File: src/rtl/column_result_fifo_array_pkg.sv
// column_result_fifo_array_pkg: default geometry shared by the result FIFO bank
package column_result_fifo_array_pkg;
  localparam int DATA_SIZE  = 16;
  localparam int ARRAY_SIZE = 9;
  localparam int FIFO_DEPTH = 16;
endpackage

File: src/rtl/column_fifo.sv
// column_fifo: one show-ahead FIFO; w_clk/reset(active-low)/clear in, wr_en/wr_data push, rd_en pop, rd_data head, is_empty/is_full/overflow/underflow status
module column_fifo
  import column_result_fifo_array_pkg::*;
#(
  parameter int data_size  = DATA_SIZE,
  parameter int fifo_depth = FIFO_DEPTH
) (
  input  logic                 w_clk,
  input  logic                 reset,
  input  logic                 clear,
  input  logic                 wr_en,
  input  logic [data_size-1:0] wr_data,
  input  logic                 rd_en,
  output logic [data_size-1:0] rd_data,
  output logic                 is_empty,
  output logic                 is_full,
  output logic                 overflow,
  output logic                 underflow
);
  localparam int pw = $clog2(fifo_depth) + 1;
  logic [pw-1:0] r_wr_ptr, r_rd_ptr;
  logic [data_size-1:0] r_mem [fifo_depth];
  logic r_overflow, r_underflow;
  logic w_push, w_pop;
  always_comb begin
    is_empty  = r_wr_ptr == r_rd_ptr;
    is_full   = (r_wr_ptr[pw-2:0] == r_rd_ptr[pw-2:0]) && (r_wr_ptr[pw-1] != r_rd_ptr[pw-1]);
    w_pop     = rd_en && !is_empty;
    // a pop on a full FIFO frees the slot this push lands in
    w_push    = wr_en && (!is_full || rd_en);
    rd_data   = is_empty ? '0 : r_mem[r_rd_ptr[pw-2:0]];
    overflow  = r_overflow;
    underflow = r_underflow;
  end
  always_ff @(posedge w_clk)
    if (!reset || clear) begin
      r_wr_ptr    <= '0;
      r_rd_ptr    <= '0;
      r_overflow  <= 1'b0;
      r_underflow <= 1'b0;
    end else begin
      r_wr_ptr    <= r_wr_ptr + pw'(w_push);
      r_rd_ptr    <= r_rd_ptr + pw'(w_pop);
      r_overflow  <= r_overflow | (wr_en && is_full && !rd_en);
      r_underflow <= r_underflow | (rd_en && is_empty);
    end
  always_ff @(posedge w_clk)
    if (reset && !clear && w_push) r_mem[r_wr_ptr[pw-2:0]] <= wr_data;
endmodule

File: src/rtl/column_result_fifo_array.sv
// column_result_fifo_array: bank of per-column show-ahead result FIFOs; wr_*/rd_* and status flags are packed one lane per column
module column_result_fifo_array
  import column_result_fifo_array_pkg::*;
#(
  parameter int data_size  = DATA_SIZE,
  parameter int array_size = ARRAY_SIZE,
  parameter int fifo_depth = FIFO_DEPTH
) (
  input  logic                            w_clk,
  input  logic                            reset,
  input  logic                            clear,
  input  logic [array_size-1:0]           wr_en,
  input  logic [array_size*data_size-1:0] wr_data,
  input  logic [array_size-1:0]           rd_en,
  output logic [array_size*data_size-1:0] rd_data,
  output logic [array_size-1:0]           is_empty,
  output logic [array_size-1:0]           is_full,
  output logic [array_size-1:0]           overflow,
  output logic [array_size-1:0]           underflow
);
  for (genvar g = 0; g < array_size; g++) begin : g_col
    column_fifo #(.data_size(data_size), .fifo_depth(fifo_depth)) u_fifo (
      .w_clk    (w_clk),
      .reset    (reset),
      .clear    (clear),
      .wr_en    (wr_en[g]),
      .wr_data  (wr_data[g*data_size +: data_size]),
      .rd_en    (rd_en[g]),
      .rd_data  (rd_data[g*data_size +: data_size]),
      .is_empty (is_empty[g]),
      .is_full  (is_full[g]),
      .overflow (overflow[g]),
      .underflow(underflow[g])
    );
  end
endmodule

File: config.mk
export PLATFORM = ihp-sg13g2
export DESIGN_NAME = column_result_fifo_array
export DESIGN_NICKNAME = d
export VERILOG_FILES = /design/src/rtl/column_result_fifo_array_pkg.sv /design/src/rtl/column_fifo.sv /design/src/rtl/column_result_fifo_array.sv
export SDC_FILE = /design/constraint.sdc
export NUM_CORES = 2
export LEC_CHECK = 0
export ABC_AREA = 1
export BUFFER_PORTS_ARGS = -buffer_cell sg13g2_buf_2
export CAP_MARGIN = 25
export CORE_ASPECT_RATIO = 0.7
export CORE_UTILIZATION = 45
export DETAILED_ROUTE_END_ITERATION = 10
export HOLD_SLACK_MARGIN = 0.15
export MAX_ROUTING_LAYER = Metal4
export PLACE_DENSITY_LB_ADDON = 0.05
export RECOVER_POWER = 25
export SLEW_MARGIN = 25
export SYNTH_ARGS = -nofsm -noshare
export SYNTH_HDL_FRONTEND = slang
export SYNTH_HIERARCHICAL = 1
export SYNTH_SLANG_ARGS = --single-unit
File: constraint.sdc
create_clock -name w_clk -period 3.24 [get_ports w_clk]
set_input_delay 0.648 -clock w_clk [delete_from_list [all_inputs] [get_ports w_clk]]
set_output_delay 0.648 -clock w_clk [all_outputs]
set_load 0.005 [all_outputs]
* Word level (Yosys, flattened, before mapping)
Memory sizes are Yosys's and may differ from the RTL's. A register that Yosys moved wholly into a read port is not among the register bits.
Index checks and enable logic that the tools add are counted.
** Cells by class
- Bitwise gates (word level) :: 18
- Muxes and demuxes :: 36
- Equality and inequality tests :: 27
- $add $sub $neg :: 18
- Reduce and logical (&&, ||, !) cells :: 103
** Operators by type and width (count)
- 2-to-1 mux 16 bit :: 9
- adder 5 x 1 -> 5 bit :: 18
- logical AND 1 bit :: 64
- == test 5 bit :: 9
- == test 4 bit :: 9
- 2-to-1 mux 4 bit :: 9
- logical NOT 1 bit :: 29
- 2-to-1 mux 1 bit :: 18
- bitwise OR 1 bit :: 18
- logical OR 1 bit :: 10
- inequality test 1 bit :: 9
** Word-level totals
- Output and inout port bits :: 180
- Bits in writable memories :: 2304
- Memories kept :: 9
- Input bits :: 165
- Register bits :: 108
** Memories
- g_col[0].u_fifo.r_mem :: depth 16, width 16, read ports 1, clocked after Yosys merged registers in 1, write ports 1, RTL line column_fifo.sv:22 : logic [data_size-1:0] r_mem [fifo_depth];
- g_col[1].u_fifo.r_mem :: depth 16, width 16, read ports 1, clocked after Yosys merged registers in 1, write ports 1, RTL line column_fifo.sv:22
- g_col[2].u_fifo.r_mem :: depth 16, width 16, read ports 1, clocked after Yosys merged registers in 1, write ports 1, RTL line column_fifo.sv:22
- g_col[3].u_fifo.r_mem :: depth 16, width 16, read ports 1, clocked after Yosys merged registers in 1, write ports 1, RTL line column_fifo.sv:22
- g_col[4].u_fifo.r_mem :: depth 16, width 16, read ports 1, clocked after Yosys merged registers in 1, write ports 1, RTL line column_fifo.sv:22
- g_col[5].u_fifo.r_mem :: depth 16, width 16, read ports 1, clocked after Yosys merged registers in 1, write ports 1, RTL line column_fifo.sv:22
- 3 more memories

* Logic depth before layout (Yosys ltp)
- Word-level depth :: 8
- Gate-level depth with buffers :: 13

* Modules after synthesis
The synthesis kept the hierarchy.
** By module, submodules not included
- column_fifo at g_col[1].u_fifo ... :: seq. area each 13129.0 µm², area an instance 22997.5 µm², cells an instance 1393, times used 8
- column_fifo at g_col[0].u_fifo :: seq. area each 13129.0 µm², area an instance 23146.3 µm², cells an instance 1411, times used 1

* Worst setup path after synthesis
OpenSTA, ideal clock, no wires.
- Kind :: flip-flop to output port
- Start point :: reg g_col[0].u_fifo.r_rd_ptr[2]
- End point :: out rd_data[5]
- Required time :: 2.592 ns
- Arrival :: 0.976 ns
- Path buffers :: 3
- Stages on the path, launching flop included :: 9
- Slack :: 1.616 ns
- Path through :: dfrbpq_1 > buf_8 > inv_1 > buf_1 > buf_1 > nand2_1 > a221oi_1 > nor3_1 > nor3_1
** On the way
- Word-level cells in the longest chain between the ends :: 2
** Ends and longest elaborated chain
- start: declaration :: RTL line column_fifo.sv:21 : logic [pw-1:0] r_wr_ptr, r_rd_ptr;
- start signal: assignment :: RTL line column_fifo.sv:43 : r_rd_ptr <= r_rd_ptr + pw'(w_pop);
- == test 5 bit :: RTL line column_fifo.sv:26 : is_empty = r_wr_ptr == r_rd_ptr;
- 2-to-1 mux 16 bit :: RTL line column_fifo.sv:31 : rd_data = is_empty ? '0 : r_mem[r_rd_ptr[pw-2:0]];
- end: declaration :: RTL line column_result_fifo_array.sv:15 : output logic [array_size*data_size-1:0] rd_data,
Every way passes these cells.

* Worst setup path in the final report
- Start point :: reg g_col[3].u_fifo.r_rd_ptr[3]
- End point :: out rd_data[62]
** On the way
- Word-level cells in the longest chain between the ends :: 2
** Ends and longest elaborated chain (RTL line)
- start: declaration :: column_fifo.sv:21
- start signal: assignment :: column_fifo.sv:43
- == test 5 bit :: column_fifo.sv:26
- 2-to-1 mux 16 bit :: column_fifo.sv:31
Every way passes these cells.

==> flow_summary.toml <==
[route]
vias_per_cell = 5.95
drc = 0
vias = 96700
wire_per_inst_microns = 29.1
drt-pass1-iter-count = 5
antenna_left = 0
wl_microns = 472000
dr_wl_metal3_microns = 230000
drtIter0Drc = 5044
drt-metal2-wl_microns = 231000
wl_metal4_microns = 11300

[finish]
layoutNonFillerInstCount = 16300
postLayoutCoreUtil_pct = 54.1
drive_above_1_share_pct = 6.61
final_common_cell = "nand2_1"
layout_common_cells = "nand2_1, tiehi, dfrbpq_1, o21ai_1, buf_1"
diodes = 0
fin_nets = 16400
area.growth.synth_to_final_pct = 19.2

[die]
die_w_microns = 846
core_sq_um = 456000
rows = 149
die_area_sq_um = 510000
io_pins = 345
initial_core_util_pct = 45.4
dieHeight_microns = 603
n_tap_cell = 0

[cts]
numCtsBuffers = 375
postCtsSetupBuffers = 0
clkSinkCount = 2412
cts_tree = "done"
cts_hold_buf = 0
cts-root-buf = "buf_16"
clockBufferDepth = 4
htree_levels = 6
clk_pin_slew_ns = 0.02
worstSkewPairLatency_ns = 0.46

[outcome]
status = "completed"

[grt]
grt_usage_pct = 15.8
grt_pass1_vias = 99500
grt_max_degree = 9
grt_pass1_wl_microns = 713000
grt_overflow = 0
antenna_found_initial = 2

[worst_hold_path]
min_path_type = "register to register"

[setup_path]
cp_data_required_time_ns = 2.59
start_kind = "register"
crit_chain = "buf_1, inv_1, buf_1, buf_1, a221oi_1, nor3_1, nor3_1, buf_2"
crit_path_top_delay_cell = "buf_1"
crit_arrival_ns = 2.31
worstPathMaxFanout = 8
crit_top_cell = "buf_1"
critPathCaptureType = "primary output"
cp_slowest_stage_delay_ns = 0.30
crit_type = "register to primary output"

[placement]
dp.cells = 15900
dpl.hpwl_microns = 360000
dp_slack_ns = 0.163
place.port_buffers = 344
globalplace.congestion = 0.593

[sta]
finalSetupViolCount = 0
tns_ns = 0
timing.hold.ws_ns = 0.281
period_share_pct = 91.3
setup_slack_ns = 0.283
relSlewSlack_pct = 72.4
timing.fmax_mhz = 338
hold_viol = 0
worst_pin_slew_ns = 0.692
skew_ns = 0.0166
drv_slew = 0
drv_fanout = 0
period_minus_slack_ns = 2.96

[power]
seqPwrFrac_pct = 58.7
leakage_nw = 14300
p_switching_mw = 11.2
power.density_nw_per_um2 = 288
power.internal_mw = 59.9
clockPowerShare_pct = 37.8
swShare_pct = 15.8
pwr-share-comb_pct = 3.4
vdd_drop_max_mv = 9.42

[logic_synthesis]
ys_seq_area_share_pct = 57.0
yosysTopAreaCell = "dfrbpq_1"
ys_top_cells_by_area = "dfrbpq_1, nand2_1, o21ai_1"
postSynthCellCount = 12600
synth_area_sq_um = 207000
synth_cell_types = 24
synth_seq_cells = 2412
synth.avg_cell_area_sq_um = 16.5
ys_warn_count = 12
synth_top_area_share_pct = 57.0

[run]
drv_cap = 0
worst max-delay path: cells and delay by family, from the launching register on:
family | cells | cell delay [ns]
DFF | 1 | 0.20
AOI/OAI and AO/OA | 1 | 0.09
buffers and inverters | 5 | 1.16
and+or+nand+nor | 2 | 0.40
power groups by stage:
stage                     logic (mW)  registers [mW]  clock network, mW
after global placement          2.34            42.1                  0
after CTS                       2.39            41.8               27.1
after floorplan                 1.60            42.0                  0
after detailed placement        2.37            42.1                  0
after global routing            2.76            41.8               28.2
final                           2.43            41.8               26.9
registers in the layout (all words and copies together) (netlist names):
signal and flops:
g_col.u_fifo/underflow 9, g_col.u_fifo/r_rd_ptr 45, g_col.u_fifo/r_wr_ptr 45, g_col.u_fifo/r_mem 2304, g_col.u_fifo/overflow 9
synth_stat cells:
cell / instances
a21oi_1: 1206
nor2b_1: 36
xnor2_1: 45
o21ai_1: 2377
nor2b_2: 18
tiehi: 9
inv_1: 343
nand2_2: 296
nand2_1: 3266
nor2_2: 18
buf_16: 9
buf_4: 52
nor4_1: 9
nor3_1: 507
nand3_1: 118
buf_8: 74
buf_1: 658
dfrbpq_1: 2412
and2_1: 18
buf_2: 378
a221oi_1: 542
nor2_1: 147
nand2b_1: 8
nor3_2: 9
layout make-up:
cell class	count	area, sq um
timing repair buffer	2070	15900
inverter	343	1870
clock buffer	393	17800
clock inverter	1	10.9
sequential	2412	118000
fill	25400	209000
tie	2412	17500
multi-input combinational	8620	75600
through the flow:
stage / power, mW / instance area (sq um)
3_5_place_dp: 44.5 / 229000
2_1_floorplan: 43.6 / 225000
5_1_grt: 72.8 / 247000
4_1_cts: 71.3 / 247000
6_report: 71.1 / 247000
3_3_place_gp: 44.4 / 229000
path summary, 6_finish.rpt:
| check | start | end | slack, ns | depth (start not counted) |
|---|---|---|---|---|
| worst min-delay path | g_col[5].u_fifo/underflow$_SDFF_PP0_ | g_col[5].u_fifo/underflow$_SDFF_PP0_ | 0.28 | 2 |
| worst max-delay path | g_col[3].u_fifo/r_rd_ptr[3]$_SDFF_PP0_ | rd_data[62] | 0.28 | 8 |
| worst max register to register | g_col[3].u_fifo/r_rd_ptr[3]$_SDFF_PP0_ | g_col[3].u_fifo/r_mem[15][3]$_DFFE_PP_ | 0.87 | 11 |
| worst min register to register | g_col[5].u_fifo/underflow$_SDFF_PP0_ | g_col[5].u_fifo/underflow$_SDFF_PP0_ | 0.28 | 2 |
cell families (layout without fill, tap and decap cells):
group | count (synthesis) | count (layout) | synth area share [%]
XOR/XNOR | 45 | 45 | 0.315
AND/OR/NAND/NOR | 4450 | 4450 | 16.8
other | 9 | 2412 | 0.0315
buffers and inverters | 1514 | 2807 | 6.27
flip-flops | 2412 | 2412 | 57.0
AO/OA/AOI/OAI | 4125 | 4125 | 19.5
metal layers:
metal,track usage (%),vias up,part of all wire [%]
Metal1,-,49800,-
Metal2,25.4,45100,49
Metal3,20.6,1765,49
Metal4,0.195,0,2.4
Metal5,-,-,0
timing repair:
| action | 4_1_cts | 5_1_grt |
|---|---|---|
| pin swaps | 0 | 1 |
| resized for setup | 8 | 47 |
| setup endpoints to repair | 12 | 51 |
(Power assumes the default switching activity.)
